[config.mk]
export PLATFORM = asap7
export DESIGN_NAME = fifo_ctrl_mem_flat
export DESIGN_NICKNAME = d
export VERILOG_FILES = /design/src/rtl/fifo_ctrl_mem_pkg.sv /design/src/rtl/fifo_ctrl_mem_if.sv /design/src/rtl/fifo_ctrl_mem_mem_dp.sv /design/src/rtl/fifo_ctrl_mem.sv /design/src/flat_wrapper.sv
export SDC_FILE = /design/constraint.sdc
export NUM_CORES = 1
export LEC_CHECK = 0
export BUFFER_PORTS_ARGS = -buffer_cell BUFx2_ASAP7_75t_R
export CORE_AREA = 1 1 15.2 15.4
export CORNER = BC
export CTS_CLUSTER_DIAMETER = 15
export DETAILED_ROUTE_END_ITERATION = 10
export DIE_AREA = 0 0 16.2 16.4
export PLACE_DENSITY = 0.59
export SYNTH_ARGS = -nofsm -noshare
export SYNTH_HDL_FRONTEND = slang
export SYNTH_HIERARCHICAL = 1
export SYNTH_MINIMUM_KEEP_SIZE = 0
export SYNTH_SLANG_ARGS = --single-unit
[constraint.sdc]
# times in ps, capacitances in fF
create_clock -name clk -period 240 [get_ports clk]
set_input_delay 12 -clock clk [delete_from_list [all_inputs] [get_ports clk]]
set_output_delay 12 -clock clk [all_outputs]
set_load 1 [all_outputs]
[src/rtl/fifo_ctrl_mem_pkg.sv]
// Shared constants, size helpers and the push/pop operation encoding for fifo_ctrl_mem.
package fifo_ctrl_mem_pkg;

  localparam int unsigned DEF_DATA_WIDTH = 10;
  localparam int unsigned DEF_ADDR_WIDTH = 3;
  localparam int unsigned DEF_AF_TH      = 6;
  localparam int unsigned DEF_AE_TH      = 2;

  // Number of storage slots addressed by an aw-bit pointer.
  function automatic int unsigned depth_of(input int unsigned aw);
    return 32'd1 << aw;
  endfunction

  // Occupancy needs one extra bit so that a completely full FIFO is representable.
  function automatic int unsigned cnt_width(input int unsigned aw);
    return aw + 32'd1;
  endfunction

  // Accepted operations this cycle, encoded as {push_accepted, pop_accepted}.
  typedef enum logic [1:0] {
    OP_IDLE = 2'b00,
    OP_POP  = 2'b01,
    OP_PUSH = 2'b10,
    OP_BOTH = 2'b11
  } fifo_op_e;

endpackage

[src/rtl/fifo_ctrl_mem_if.sv]
// Push/pop handshake and status bundle between a producer/consumer and the FIFO.
interface fifo_ctrl_mem_if
  import fifo_ctrl_mem_pkg::*;
#(
  parameter int unsigned DATA_WIDTH = DEF_DATA_WIDTH,
  parameter int unsigned ADDR_WIDTH = DEF_ADDR_WIDTH
) ();

  logic                  push;
  logic [DATA_WIDTH-1:0] data_in;
  logic                  pop;
  logic [DATA_WIDTH-1:0] data_out;
  logic                  valid_out;
  logic [ADDR_WIDTH:0]   count;
  logic                  full;
  logic                  empty;
  logic                  almost_full;
  logic                  almost_empty;
  logic                  overflow;
  logic                  underflow;

  // Producer/consumer side.
  modport master (
    output push, data_in, pop,
    input  data_out, valid_out, count, full, empty,
           almost_full, almost_empty, overflow, underflow
  );

  // FIFO side.
  modport slave (
    input  push, data_in, pop,
    output data_out, valid_out, count, full, empty,
           almost_full, almost_empty, overflow, underflow
  );

endinterface

[src/rtl/fifo_ctrl_mem_mem_dp.sv]
// mem_dp: DEPTH x DATA_WIDTH dual-port array, synchronous write, asynchronous read.
module fifo_ctrl_mem_mem_dp
  import fifo_ctrl_mem_pkg::*;
#(
  parameter int unsigned DATA_WIDTH = DEF_DATA_WIDTH,
  parameter int unsigned ADDR_WIDTH = DEF_ADDR_WIDTH
) (
  input  logic                  clk,
  input  logic                  i_write_enable,
  input  logic [ADDR_WIDTH-1:0] i_write_addr,
  input  logic [DATA_WIDTH-1:0] i_write_data,
  input  logic [ADDR_WIDTH-1:0] i_read_addr,
  output logic [DATA_WIDTH-1:0] o_read_data
);

  localparam int unsigned DEPTH = depth_of(ADDR_WIDTH);

  logic [DATA_WIDTH-1:0] r_mem [DEPTH];

  // Write the addressed slot on an accepted push.
  // NOTE: storage has no reset; the pointers and count define which words are
  // meaningful, and a resettable array would prevent RAM inference.
  // NOTE: sequential state is always assigned with <= so every flop samples
  // pre-edge values regardless of statement order.
  always_ff @(posedge clk) begin
    if (i_write_enable) begin
      r_mem[i_write_addr] <= i_write_data;
    end
  end

  assign o_read_data = r_mem[i_read_addr];

endmodule

[src/rtl/fifo_ctrl_mem.sv]
// Synchronous FIFO controller: owns read/write pointers, occupancy count, status
// and sticky error flags around the mem_dp storage array.
module fifo_ctrl_mem
  import fifo_ctrl_mem_pkg::*;
#(
  parameter int unsigned DATA_WIDTH = DEF_DATA_WIDTH,
  parameter int unsigned ADDR_WIDTH = DEF_ADDR_WIDTH,
  parameter int unsigned AF_TH      = DEF_AF_TH,
  parameter int unsigned AE_TH      = DEF_AE_TH
) (
  input  logic           clk,
  input  logic           reset,
  fifo_ctrl_mem_if.slave io_fifo
);

  localparam int unsigned DEPTH = depth_of(ADDR_WIDTH);
  localparam int unsigned CNT_W = cnt_width(ADDR_WIDTH);

  localparam logic [CNT_W-1:0]      CNT_ONE  = CNT_W'(1);
  localparam logic [CNT_W-1:0]      CNT_FULL = CNT_W'(DEPTH);
  localparam logic [CNT_W-1:0]      CNT_AF   = CNT_W'(AF_TH);
  localparam logic [CNT_W-1:0]      CNT_AE   = CNT_W'(AE_TH);
  localparam logic [ADDR_WIDTH-1:0] PTR_ONE  = ADDR_WIDTH'(1);

  logic [ADDR_WIDTH-1:0] r_wr_ptr;
  logic [ADDR_WIDTH-1:0] r_rd_ptr;
  logic [CNT_W-1:0]      r_count;
  logic [DATA_WIDTH-1:0] r_data_out;
  logic                  r_valid_out;
  logic                  r_overflow;
  logic                  r_underflow;

  logic                  w_full;
  logic                  w_empty;
  logic                  w_pop_acc;
  logic                  w_push_acc;
  fifo_op_e              w_op;
  logic [DATA_WIDTH-1:0] w_rd_data;

  // Status flags decode the registered count only, so they are glitch-free
  // relative to the same-cycle push/pop requests.
  assign w_full  = (r_count == CNT_FULL);
  assign w_empty = (r_count == '0);

  // A pop frees a slot, so a full FIFO can still take a push in the same cycle.
  // An empty FIFO never forwards the incoming word straight to the output.
  assign w_pop_acc  = io_fifo.pop && !w_empty;
  assign w_push_acc = io_fifo.push && (!w_full || w_pop_acc);
  assign w_op       = fifo_op_e'({w_push_acc, w_pop_acc});

  fifo_ctrl_mem_mem_dp #(
    .DATA_WIDTH (DATA_WIDTH),
    .ADDR_WIDTH (ADDR_WIDTH)
  ) u_mem_dp (
    .clk            (clk),
    .i_write_enable (w_push_acc),
    .i_write_addr   (r_wr_ptr),
    .i_write_data   (io_fifo.data_in),
    .i_read_addr    (r_rd_ptr),
    .o_read_data    (w_rd_data)
  );

  // Pointer, occupancy, output register and sticky error flag update.
  always_ff @(posedge clk) begin
    if (reset) begin
      r_wr_ptr    <= '0;
      r_rd_ptr    <= '0;
      r_count     <= '0;
      r_data_out  <= '0;
      r_valid_out <= 1'b0;
      r_overflow  <= 1'b0;
      r_underflow <= 1'b0;
    end else begin
      if (w_push_acc) begin
        r_wr_ptr <= r_wr_ptr + PTR_ONE;
      end
      if (w_pop_acc) begin
        r_rd_ptr   <= r_rd_ptr + PTR_ONE;
        r_data_out <= w_rd_data;
      end
      r_valid_out <= w_pop_acc;

      case (w_op)
        OP_PUSH: r_count <= r_count + CNT_ONE;
        OP_POP:  r_count <= r_count - CNT_ONE;
        default: r_count <= r_count;
      endcase

      if (io_fifo.push && !w_push_acc) begin
        r_overflow <= 1'b1;
      end
      if (io_fifo.pop && !w_pop_acc) begin
        r_underflow <= 1'b1;
      end
    end
  end

  assign io_fifo.data_out     = r_data_out;
  assign io_fifo.valid_out    = r_valid_out;
  assign io_fifo.count        = r_count;
  assign io_fifo.full         = w_full;
  assign io_fifo.empty        = w_empty;
  assign io_fifo.almost_full  = (r_count >= CNT_AF);
  assign io_fifo.almost_empty = (r_count <= CNT_AE);
  assign io_fifo.overflow     = r_overflow;
  assign io_fifo.underflow    = r_underflow;

endmodule

[src/flat_wrapper.sv]
// flat-port wrapper written by rule: the top's interface ports become plain ports
module fifo_ctrl_mem_flat import fifo_ctrl_mem_pkg::*;
#(
  parameter int unsigned DATA_WIDTH = DEF_DATA_WIDTH,
  parameter int unsigned ADDR_WIDTH = DEF_ADDR_WIDTH,
  parameter int unsigned AF_TH      = DEF_AF_TH,
  parameter int unsigned AE_TH      = DEF_AE_TH
)
  (clk, reset, io_fifo_push, io_fifo_data_in, io_fifo_pop, io_fifo_data_out, io_fifo_valid_out, io_fifo_count, io_fifo_full, io_fifo_empty, io_fifo_almost_full, io_fifo_almost_empty, io_fifo_overflow, io_fifo_underflow);
  fifo_ctrl_mem_if #(.DATA_WIDTH(DATA_WIDTH), .ADDR_WIDTH(ADDR_WIDTH)) io_fifo_i ();
  input  logic clk;
  input  logic reset;
  input wire logic [$bits(io_fifo_i.push)-1:0] io_fifo_push;
  input wire logic [$bits(io_fifo_i.data_in)-1:0] io_fifo_data_in;
  input wire logic [$bits(io_fifo_i.pop)-1:0] io_fifo_pop;
  output wire logic [$bits(io_fifo_i.data_out)-1:0] io_fifo_data_out;
  output wire logic [$bits(io_fifo_i.valid_out)-1:0] io_fifo_valid_out;
  output wire logic [$bits(io_fifo_i.count)-1:0] io_fifo_count;
  output wire logic [$bits(io_fifo_i.full)-1:0] io_fifo_full;
  output wire logic [$bits(io_fifo_i.empty)-1:0] io_fifo_empty;
  output wire logic [$bits(io_fifo_i.almost_full)-1:0] io_fifo_almost_full;
  output wire logic [$bits(io_fifo_i.almost_empty)-1:0] io_fifo_almost_empty;
  output wire logic [$bits(io_fifo_i.overflow)-1:0] io_fifo_overflow;
  output wire logic [$bits(io_fifo_i.underflow)-1:0] io_fifo_underflow;
  assign io_fifo_i.push = io_fifo_push;
  assign io_fifo_i.data_in = io_fifo_data_in;
  assign io_fifo_i.pop = io_fifo_pop;
  assign io_fifo_data_out = io_fifo_i.data_out;
  assign io_fifo_valid_out = io_fifo_i.valid_out;
  assign io_fifo_count = io_fifo_i.count;
  assign io_fifo_full = io_fifo_i.full;
  assign io_fifo_empty = io_fifo_i.empty;
  assign io_fifo_almost_full = io_fifo_i.almost_full;
  assign io_fifo_almost_empty = io_fifo_i.almost_empty;
  assign io_fifo_overflow = io_fifo_i.overflow;
  assign io_fifo_underflow = io_fifo_i.underflow;
  fifo_ctrl_mem #(.DATA_WIDTH(DATA_WIDTH), .ADDR_WIDTH(ADDR_WIDTH), .AF_TH(AF_TH), .AE_TH(AE_TH)) u_core (.clk(clk), .reset(reset), .io_fifo(io_fifo_i));
endmodule
---- Yosys cells after proc, flatten, opt, wreduce, memory -nomap -nowiden ----
Memories as Yosys holds them, arrays and structs flattened. A register that Yosys moved wholly into a read port is not among the register bits.
Cells that the tools add are included.
cells by class
  add/sub/neg operators ................... 4
  $mul .................................... 0
  div/mod/pow operators ................... 0
  magnitude comparators ................... 2
  eq/ne operators ......................... 3
  shift operators ......................... 0
  multiplexer cells ....................... 3
  bitwise logic cells ..................... 0
  reduce and logical (&&, ||, !) cells .... 11
operators with widths
  kind                                                                                  count
  4-bit one-hot mux with 2 select lines                                                 1
  3-bit by 1-bit adder with 3-bit output (second input constant)                        2
  4-bit by 1-bit adder with 4-bit output (second input constant)                        1
  4-bit == test (second input constant)                                                 1
  4-bit by 3-bit greater-or-equal comparator with 1-bit output (second input constant)  1
  4-bit by 2-bit less-or-equal comparator with 1-bit output (second input constant)     1
  1-bit logical AND                                                                     4
  1-bit zero test                                                                       4
  4-bit zero test                                                                       1
  4-bit by 1-bit subtractor with 4-bit output (second input constant)                   1
  2-bit by 1-bit == test with 1-bit output (second input constant)                      1
  2-bit == test (second input constant)                                                 1
  1-bit two-way mux                                                                     2
  2-bit nonzero test                                                                    1
  1-bit logical OR                                                                      1
storage, ports and cells
  flip-flop bits (word level) ............. 13
  latch bits .............................. 0
  bits in writable memories ............... 80
  bits in read-only memories .............. 0
  bits of input ports ..................... 14
  output and inout port bits .............. 21
  logic and storage cells ................. 30
  memories ................................ 1
memory list
  name                   depth  bits a word  rd ports  clocked after memory_dff  wr ports  line                        text
  u_core.u_mem_dp.r_mem  8      10           1         1                         1         fifo_ctrl_mem_mem_dp.sv:18  logic [DATA_WIDTH-1:0] r_mem [DEPTH];

---- Longest topological paths before layout ----
Gate-level depths: netlist of run 1.
  depth after elaboration ................. 7
  depth in mapped cells ................... 13
  mapped depth without buffers ............ 9

---- Cells and area by module ----
The synthesis of run 1 kept the hierarchy.
modules (own cells, without submodules)
  module                times used  cells each  area each (µm²)  seq. area each (µm²)
  fifo_ctrl_mem_mem_dp  1           413         52.430           23.328
  fifo_ctrl_mem         1           129         16.548           6.707

---- Worst setup path before layout of run 1 ----
No wires, ideal clock.
  kind .................................... flip-flop to flip-flop
  start ................................... register u_core.r_count[0] (netlist: u_core/io_fifo.count[0])
  end ..................................... register u_core.r_count[2] (netlist: u_core/io_fifo.count[2])
  setup time .............................. 15.0 ps
  arrival ................................. 255.9 ps
  required time ........................... 225.0 ps
  setup slack ............................. -30.9 ps
  cell stages (with the launch flop) ...... 14
  buffers on the path ..................... 4
  clock period less this slack ............ 270.9 ps
  cells stage by stage .................... DFFHQNx1 BUFx6f AND4x1 BUFx6f OR2x2 BUFx6f BUFx3 NOR2x1 FAx1 INVx1 OR4x1 OA211x2 XNOR2x1 AND2x2
on the way
  longest elaborated chain between the ends .. 7
  elaborated cells on any way between the ends .. 13
  classes of those cells .................. add/sub: 2; eq/ne: 3; mux: 1; reduce/logical: 7
ends and longest elaborated chain
  item                                                                         line                 text
  start, declared                                                              fifo_ctrl_mem.sv:27  logic [CNT_W-1:0] r_count;
  start signal, assigned                                                       fifo_ctrl_mem.sv:84  OP_PUSH: r_count <= r_count + CNT_ONE;
  start signal, assigned                                                       fifo_ctrl_mem.sv:85  OP_POP: r_count <= r_count - CNT_ONE;
  start signal, assigned                                                       fifo_ctrl_mem.sv:86  default: r_count <= r_count;
  4-bit zero test (*)                                                          fifo_ctrl_mem.sv:43  assign w_empty = (r_count == '0);
  net io_fifo_empty                                                            flat_wrapper.sv:20   output wire logic [$bits(io_fifo_i.empty)-1:0] io_fifo_empty;
  1-bit zero test (*)                                                          fifo_ctrl_mem.sv:47  assign w_pop_acc = io_fifo.pop && !w_empty;
  1-bit logical AND (*)                                                        fifo_ctrl_mem.sv:47
  1-bit logical OR                                                             fifo_ctrl_mem.sv:48  assign w_push_acc = io_fifo.push && (!w_full || w_pop_acc);
  1-bit logical AND                                                            fifo_ctrl_mem.sv:48
  2-bit by 1-bit == test with 1-bit output or 2-bit == test (tied branches)    fifo_ctrl_mem.sv:83  case (w_op)
  4-bit one-hot mux with 2 select lines or 2-bit nonzero test (tied branches)  -
Mark *: on every way through the listed nets, which the timed path passes. The rest lies on a longest branch.
A chain may end at the register's enable or synchronous reset.

---- Worst setup path after layout of run 1 ----
  start ................................... register u_core.r_count[1] (netlist: u_core/io_fifo.count[1])
  end ..................................... register u_core.r_count[2] (netlist: u_core/io_fifo.count[2])
on the way
  longest elaborated chain between the ends .. 7
  elaborated cells on any way between the ends .. 13
  classes of those cells .................. add/sub: 2; eq/ne: 3; mux: 1; reduce/logical: 7
ends and longest elaborated chain
  item                                                                         line
  4-bit zero test                                                              fifo_ctrl_mem.sv:43
  1-bit zero test                                                              fifo_ctrl_mem.sv:47
  1-bit logical AND                                                            fifo_ctrl_mem.sv:47
  1-bit logical OR                                                             fifo_ctrl_mem.sv:48
  1-bit logical AND                                                            fifo_ctrl_mem.sv:48
  2-bit by 1-bit == test with 1-bit output or 2-bit == test (tied branches)    fifo_ctrl_mem.sv:83
  4-bit one-hot mux with 2 select lines or 2-bit nonzero test (tied branches)  -
Parallel ways exist; a longest one is shown, timed or not.

==> out/qor.csv, run 1 <==
metric,value,unit
status,"complete, no violations",
IO Pins,35,
Worst Path Buf+Inv,1,
Setup TNS,0,ps
Max Fclk,4.52,GHz
wl on M2,578,um
DRC errors left,0,
mapped cell area,69.0,um^2
fraction of layout cells with a size suffix above 1,33.3,%
antenna violation net count after detailed routing,0,
MaxCap Viol Count,0,
Via density,6.52,
Compound-Gate Fraction of Synth Area,21.2,%
Yosys top cell area share,43.5,%
gr usage total,6.02,%
WP data arrival,266,ps
main combinational cell family by area after synthesis,simple AND/OR/NAND/NOR gates,
crit path cell chain,AND4x1 -> OR2x2 -> NOR2x2 -> FAx1 -> INVx1 -> OR4x1 -> OA211x2 -> XNOR2x1 -> AND2x2,
P per Cell Area,29800,nW/um^2
Clock Latency Late Sink,50,ps
worst-margin pin slew,99.4,ps
area grow syn2layout,12.7,%
total grt overflow,0,
DRT iter0 DRCs,122,
Seq cells post-synth,103,
vias in the first global route,4201,
largest net degree at the start of global routing,27,
launching point of the worst reg2reg path,u_core/io_fifo.count[1]$_SDFFE_PP0P_,
CTS Buffer Depth,2,
CP Max Fanout,4,
Clock Skews,3.59,ps
CTS root buffer,BUFx4,
critical path class,flip-flop to flip-flop,
first-pass GRT wire length,2040,um
crit path from,u_core/io_fifo.count[1]$_SDFFE_PP0P_,
VDD IR max,5.03,mV
CTS buffer count,9,
RSZ-0062 raised after global routing,no,
Rows,53,
post-CTS sizing,0,
drt pass-1 iters,2,
cell family with most CP delay,simple AND/OR/NAND/NOR gates,
GR Util M3,11.1,%
Worst path max stage delay,42,ps
Routed WL per cell,1.79,um
routed wire length,1270,um
Nets,611,
Final Core Density,38.4,%
DR WL M4,90,um
DIE WIDTH,16.2,um
crit path launch type,flip-flop,
Post-CTS Hold Fix Bufs,25,
crit path max-delay cell type,DFFHQNx1,
dpl cells,666,
Final Wtd Congestion,0.537,
# H-tree levels,3,
Sink Count,103,
syn_area_per_cell,0.127,um^2
Tcrit/Tclk final,92.2,%
fin crit period,221,ps
vias,4607,
post-synthesis simple-gate area fraction,23.9,%
Ys Warns,34,
Die Y,16.4,um
Slew HR,69.0,%
top-count cell post-synth,DFFHQNx1,
Syn Nets,557,
worst path required time,285,ps
register clock-pin slew on the reported worst setup and hold paths,24,ps
leakage power,50.1,nW
number of fill cells,967,
"Setup violations, final",0,
busiest grt layer,M2,
Final Max Slew Viols,0,
initial core utilization,34.1,%
Yosys cell types,25,
Total Power,2.32,mW
dpl hpwl,824,um
fin cells,707,
Global Route M4 Usage,1.65,%
hold crit path type,input port to flip-flop,
top_reg_cell synth,DFFHQNx1,
adder-cell share of the synthesized area,0.296,%
CTS tree,built,
Core Region,202,um^2
Synth Instances,542,
GRT M2 Usage,14.9,%
Crit. End Element,flip-flop,
die area,266,um^2
# diodes,0,
Commonest cells post-synth,"DFFHQNx1, NAND2x1, INVx1, NOR2x1",
number of port buffers,34,
DR WL M3,574,um
Post-CTS Setup Bufs,0,
post-synthesis sequential area ratio,43.5,%
min-delay src,reset,
Post-synth ARST share,0,%
XOR/XNOR share of the synthesized area,1.67,%
"top cells by area, synth","DFFHQNx1, NAND2x1, OA211x2",
Fin. Hold Viols,0,
Synth area leader,DFFHQNx1,
state kept, by name, summed over array words and instances, names as in the netlist:
register,count
u_core/u_mem_dp/r_mem,80
u_core/r_wr_ptr,3
u_core/io_fifo.underflow,1
u_core/io_fifo.data_out,10
u_core/io_fifo.count,4
u_core/r_rd_ptr,3
u_core/io_fifo.valid_out,1
u_core/io_fifo.overflow,1
final cells by class:
cell class / count / area (um^2) / area share, %
Multi-Input combinational cell: 333 / 32.5 / 41.8
Sequential cell: 103 / 30.0 / 38.6
Timing Repair Buffer: 76 / 6.43 / 8.27
Inverter: 73 / 3.21 / 4.13
Tap cell: 106 / 3.09 / 3.98
Clock buffer: 13 / 1.94 / 2.49
Clock inverter: 3 / 0.525 / 0.675
power breakdown:
part / switching (mW) / leakage, nW / internal, mW / total, mW
clock network: 0.233 / 1.94 / 0.223 / 0.456
registers: 0.116 / 15.1 / 0.910 / 1.03
logic: 0.394 / 33.0 / 0.442 / 0.835
kinds of logic (layout without fill, tap and decap cells):
logic type	count (synthesis)	in the layout
buffers and inverters	106	165
adder cells (fa/ha/maj)	1	1
AND/OR/NAND/NOR	183	183
XOR/XNOR	7	7
flip-flops	103	103
AO/OA/AOI/OAI	142	142
metrics by stage:
step / worst slack [ps] / cell area, um^2 / hold slack [ps]
finish: 18.6 / 77.7 / 3.96
global route: 10.7 / 77.7 / 1.99
CTS: 18.9 / 77.7 / 1.38
detailed placement: 14.7 / 73.5 / 22.2
global placement: 19.2 / 73.5 / 22.3
floorplan: -23.6 / 69.2 / 8.34
routing by layer:
| metal | vias up | share of wire [%] |
|---|---|---|
| M7 | - | 0 |
| M6 | 0 | 0 |
| M5 | 0 | 1.8 |
| M4 | 24 | 7.1 |
| M3 | 176 | 45 |
| M2 | 2532 | 46 |
| M1 | 1875 | - |
cell usage in the layout, fill, tap and decap left out, drive strengths merged, types with 10 or more instances in the layout:
master,instances
BUF,89
NAND2,84
INV,75
AND2,10
OA211,53
DFFHQN,103
AO21,53
OA21,34
OR4,17
NOR2,55
path summary, 6_finish.rpt:
check | endpoint | slack (ps) | depth (start not counted)
max | u_core/io_fifo.count[2]$_SDFFE_PP0P_ | 19 | 9
min | u_core/io_fifo.valid_out$_SDFF_PP0_ | 4 | 5
max reg2reg | u_core/io_fifo.count[2]$_SDFFE_PP0P_ | 19 | 9
min reg2reg | u_core/u_mem_dp/r_mem[4][2]$_DFFE_PP_ | 45 | 2
worst register-to-register path: cells and delay by family (launching register included):
family | cells | stage delay (ps)
buf+inv | 1 | 9
xor+xnor | 1 | 9
fa+ha+maj | 1 | 25
flops | 1 | 42
simple gates | 5 | 103
compound gates | 1 | 28
Note: power is estimated with default switching activity, not from simulation.
==> run 2: changes to the inputs <==
Settings changed: CORE_AREA 1 1 15.2 15.4 to 1 1 17.4 13.5, DIE_AREA 0 0 16.2 16.4 to 0 0 18.4 14.5.
==> run 2 against run 1 <==
Compared with the run above: critical path depth unchanged; core utilization decreased by 0.46 points; sequential power is essentially flat; global-route usage decreased by 0.11 points; critical endpoint unchanged; via count down 0.74%; power increased by 0.23%; combinational power barely moved; die area grew 0.42%.
==> out/qor.csv, run 2 (synthesis gave the netlist of run 1 again) <==
metric,value,unit
antenna violation net count after detailed routing,0,
# H-tree levels,3,
# diodes,0,
CTS root buffer,BUFx4,
Slew HR,69.7,%
WHS Path Cells,5,
"commonest non-fill, non-tap cells in the layout","DFFHQNx1, NAND2x1, INVx1, BUFx2, NOR2x1",
MaxCap Viol Count,0,
CP Max Fanout,4,
Final Core Density,37.9,%
Worst path max stage delay,42,ps
Crit. End Element,flip-flop,
fin crit period,221,ps
number of port buffers,34,
"Most flops, register",u_core/u_mem_dp/r_mem,
Die Y,14.5,um
IO Pins,35,
P per Cell Area,30100,nW/um^2
area grow syn2layout,11.8,%
hold crit path type,input port to flip-flop,
initial core utilization,33.9,%
dpl hpwl,841,um
"commonest non-fill, non-tap cell in the layout",DFFHQNx1,
total grt overflow,0,
Max Fclk,4.52,GHz
Sink Count,103,
leakage power,50.0,nW
VDD IR max,9.84,mV
vias in the first global route,4100,
CTS Buffer Depth,2,
die area,267,um^2
Via density,6.60,
Rows,46,
Nets,611,
max reg flops,80,
launching point of the worst reg2reg path,u_core/io_fifo.count[1]$_SDFFE_PP0P_,
Hold Slack,3.01,ps
RSZ-0062 raised after global routing,no,
vias,4573,
Final Max Slew Viols,0,
register clock-pin slew on the reported worst setup and hold paths,24,ps
Post-CTS Setup Bufs,0,
status,"complete, no violations",
CTS tree,built,
worst-margin pin slew,97.0,ps
first-pass GRT wire length,2030,um
CTS buffer count,9,
Setup TNS,0,ps
"Setup violations, final",0,
WP data arrival,266,ps
final setup margin,18.9,ps
crit path max-delay cell type,DFFHQNx1,
largest net degree at the start of global routing,44,
Clock Skews,4.03,ps
Core Region,203,um^2
crit path launch type,flip-flop,
crit path cell chain,AND4x1 -> OR2x2 -> NOR2x2 -> FAx1 -> INVx1 -> OR4x1 -> OA211x2 -> XNOR2x1 -> AND2x2,
gr usage total,5.91,%
DIE WIDTH,18.4,um
critical path class,flip-flop to flip-flop,
Tcrit/Tclk final,92.1,%
Final Wtd Congestion,0.530,
routed wire length,1280,um
drt pass-1 iters,4,
setup slack at placement,16.2,ps
post-CTS sizing,0,
Routed WL per cell,1.85,um
Fin. Hold Viols,0,
Post-CTS Hold Fix Bufs,25,
worst path required time,285,ps
fraction of layout cells with a size suffix above 1,33.3,%
min-delay src,reset,
Total Power,2.32,mW
Clock Latency Late Sink,50,ps
DRC errors left,0,
DRT iter0 DRCs,96,
reg2reg path depth,9,
crit path from,u_core/io_fifo.count[1]$_SDFFE_PP0P_,
[run 2: cell count changes in the layout (fill, tap and decap cells not counted)]
cell | previous run | this run
CKINVDCx5p33 | 1 | 0
INVx6 | 0 | 1
BUFx24 | 1 | 2
BUFx12 | 2 | 0
BUFx4f | 1 | 2
BUFx6f | 11 | 9
BUFx3 | 6 | 8
[run 2: stage by stage]
| stage | std cells | area [um^2] |
|---|---|---|
| after floorplan | 542 | 69.2 |
| after global placement | 652 | 72.9 |
| after detailed placement | 652 | 72.9 |
| after CTS | 693 | 77.1 |
| after global routing | 693 | 77.1 |
| final | 693 | 77.1 |
[run 2: layout make-up]
type | count | area [um^2]
Sequential cell | 103 | 30.0
Clock buffer | 13 | 2.03
Timing Repair Buffer | 76 | 6.31
Fill cell | 969 | 126
Clock inverter | 3 | 0.321
Multi-Input combinational cell | 333 | 32.5
Inverter | 73 | 3.21
Tap cell | 92 | 2.68
[run 2: worst max-delay path: cells and delay by family, from the launching register on]
family / cells / cell delay (ps)
and+or+nand+nor: 5 / 102
DFF: 1 / 42
AOI/OAI and AO/OA: 1 / 28
adders and majority gates: 1 / 24
buffers and inverters: 1 / 9
xor gates and xnor gates: 1 / 9
[run 2: report_power, final]
| part | switching [mW] | total, mW | internal [mW] |
|---|---|---|---|
| logic | 0.396 | 0.833 | 0.437 |
| clock network | 0.232 | 0.464 | 0.232 |
| registers | 0.116 | 1.03 | 0.910 |
[run 2: per-layer routing]
metal	part of all wire (%)	up-vias	routed length, um	global-route usage (%)
M7	0	-	0	0
M4	8.7	26	112	2.07
M5	1.4	0	18	1.15
M3	42	203	544	10.4
M6	0	0	0	0
M1	-	1875	-	-
M2	47	2469	606	15.3
[run 2: worst paths after layout]
path,end,slack [ps]
worst min register to register,u_core/u_mem_dp/r_mem[4][7]$_DFFE_PP_,46
worst max-delay path,u_core/io_fifo.count[2]$_SDFFE_PP0P_,19
worst min-delay path,u_core/io_fifo.valid_out$_SDFF_PP0_,3
worst max register to register,u_core/io_fifo.count[2]$_SDFFE_PP0P_,19
==> run 3: changes to the inputs <==
Settings changed: MAX_ROUTING_LAYER from default to M5.
==> run 3 against run 2 <==
Compared with the run above: combinational power grew 2%; highest routed layer unchanged; largest power group unchanged; global-route usage up 1.7 points; core utilization rose by 0.20 points; maximum frequency down 0.30%.
==> out/qor.csv, run 3 (synthesis gave the netlist of run 1 again) <==
metric,value,unit
status,"complete, no violations",
setup slack at placement,14.9,ps
dpl hpwl,852,um
max reg flops,80,
area grow syn2layout,12.4,%
vias in the first global route,4161,
first-pass GRT wire length,2030,um
VDD IR max,10.8,mV
total grt overflow,0,
Post-CTS Setup Bufs,0,
Final Max Slew Viols,0,
drt pass-1 iters,4,
hold crit path type,input port to flip-flop,
CTS buffer count,9,
WHS Endpoint,u_core/io_fifo.valid_out$_SDFF_PP0_,
launching point of the worst reg2reg path,u_core/io_fifo.count[1]$_SDFFE_PP0P_,
worst path required time,286,ps
CTS tree,built,
fraction of layout cells with a size suffix above 1,33.5,%
Rows,46,
vias,4610,
P per Cell Area,29700,nW/um^2
Setup TNS,0,ps
Sink Count,103,
# diodes,0,
DRC errors left,0,
Final Core Density,38.1,%
routed wire length,1280,um
post-CTS sizing,0,
register clock-pin slew on the reported worst setup and hold paths,24,ps
largest net degree at the start of global routing,25,
antenna violation net count after detailed routing,0,
"commonest non-fill, non-tap cell in the layout",DFFHQNx1,
Via density,6.63,
"Most flops, register",u_core/u_mem_dp/r_mem,
fin crit period,222,ps
Hold Slack,2.11,ps
IO Pins,35,
die area,267,um^2
Max Fclk,4.51,GHz
WP data arrival,267,ps
MaxCap Viol Count,0,
Routed WL per cell,1.85,um
worst reg2reg path endpoint,u_core/io_fifo.count[2]$_SDFFE_PP0P_,
R2R setup slack,18,ps
Final Wtd Congestion,0.573,
worst-margin pin slew,99.1,ps
Slew HR,69.0,%
Tcrit/Tclk final,92.4,%
DIE WIDTH,18.4,um
Clock Latency Late Sink,51,ps
RSZ-0062 raised after global routing,no,
"Setup violations, final",0,
Clock Skews,4.05,ps
crit path launch type,flip-flop,
DRT iter0 DRCs,99,
Die Y,14.5,um
Fin. Hold Viols,0,
CTS Buffer Depth,2,
min-delay src,reset,
Nets,613,
number of port buffers,34,
initial core utilization,33.9,%
final setup margin,18.3,ps
gr usage total,7.65,%
"commonest non-fill, non-tap cells in the layout","DFFHQNx1, NAND2x1, INVx1, BUFx2, NOR2x1",
# H-tree levels,3,
critical path class,flip-flop to flip-flop,
leakage power,50.0,nW
WHS Path Cells,5,
CP Max Fanout,4,
CTS root buffer,BUFx4,
reg2reg path depth,9,
Post-CTS Hold Fix Bufs,25,
Core Region,203,um^2
Crit. End Element,flip-flop,
-- run 3: cell type report --
cell class              count  area (um^2)
clock buffers              11         1.59
well taps                  92         2.68
fillers                   991          126
clock inverters             5        0.933
flip-flops and latches    103         30.0
repair buffers             78         6.55
multi-input cells         333         32.5
inverters                  73         3.21
-- run 3: layer usage --
| layer | up-vias | GRT usage (%) | wire length (um) | share of wire [%] |
|---|---|---|---|---|
| M2 | 2520 | 15.6 | 629 | 49 |
| M1 | 1878 | - | - | - |
| M3 | 191 | 10.4 | 556 | 43 |
| M5 | 0 | 0.932 | 14 | 1.1 |
| M6 | 0 | - | 0 | 0 |
| M4 | 21 | 1.88 | 83 | 6.5 |
| M7 | - | - | 0 | 0 |
-- run 3: stage by stage --
stage               instances  cell area, um^2  power (mW)
floorplan                 542             69.2        1.81
global placement          654             73.2        1.88
detailed placement        654             73.2        1.89
CTS                       695             77.5        2.32
global route              695             77.5        2.38
finish                    695             77.5        2.30
-- run 3: power by group --
part	switching [mW]	internal, mW	total [mW]
sequential	0.117	0.910	1.03
clock	0.239	0.192	0.431
combinational	0.400	0.445	0.846
total	0.756	1.55	2.30
-- run 3: worst max-delay path: stages (launching register included) --
cell and delay, ps:
DFFHQNx1 42, AND4x1 31, OR2x2 21, NOR2x2 9
FAx1 25, INVx1 9, OR4x1 26, OA211x2 28
XNOR2x1 9, AND2x2 16
-- run 3: worst max-delay path by stage --
stage | start | to | depth (start not counted)
3_3_place_gp | u_core/io_fifo.count[1]$_SDFFE_PP0P_ | u_core/io_fifo.count[2]$_SDFFE_PP0P_ | 9
5_1_grt | u_core/io_fifo.count[1]$_SDFFE_PP0P_ | u_core/io_fifo.count[2]$_SDFFE_PP0P_ | 9
3_5_place_dp | u_core/io_fifo.count[1]$_SDFFE_PP0P_ | u_core/io_fifo.count[2]$_SDFFE_PP0P_ | 9
2_1_floorplan | u_core/io_fifo.count[0]$_SDFFE_PP0P_ | u_core/io_fifo.count[2]$_SDFFE_PP0P_ | 13
6_report | u_core/io_fifo.count[1]$_SDFFE_PP0P_ | u_core/io_fifo.count[2]$_SDFFE_PP0P_ | 9
4_1_cts | u_core/io_fifo.count[1]$_SDFFE_PP0P_ | u_core/io_fifo.count[2]$_SDFFE_PP0P_ | 9
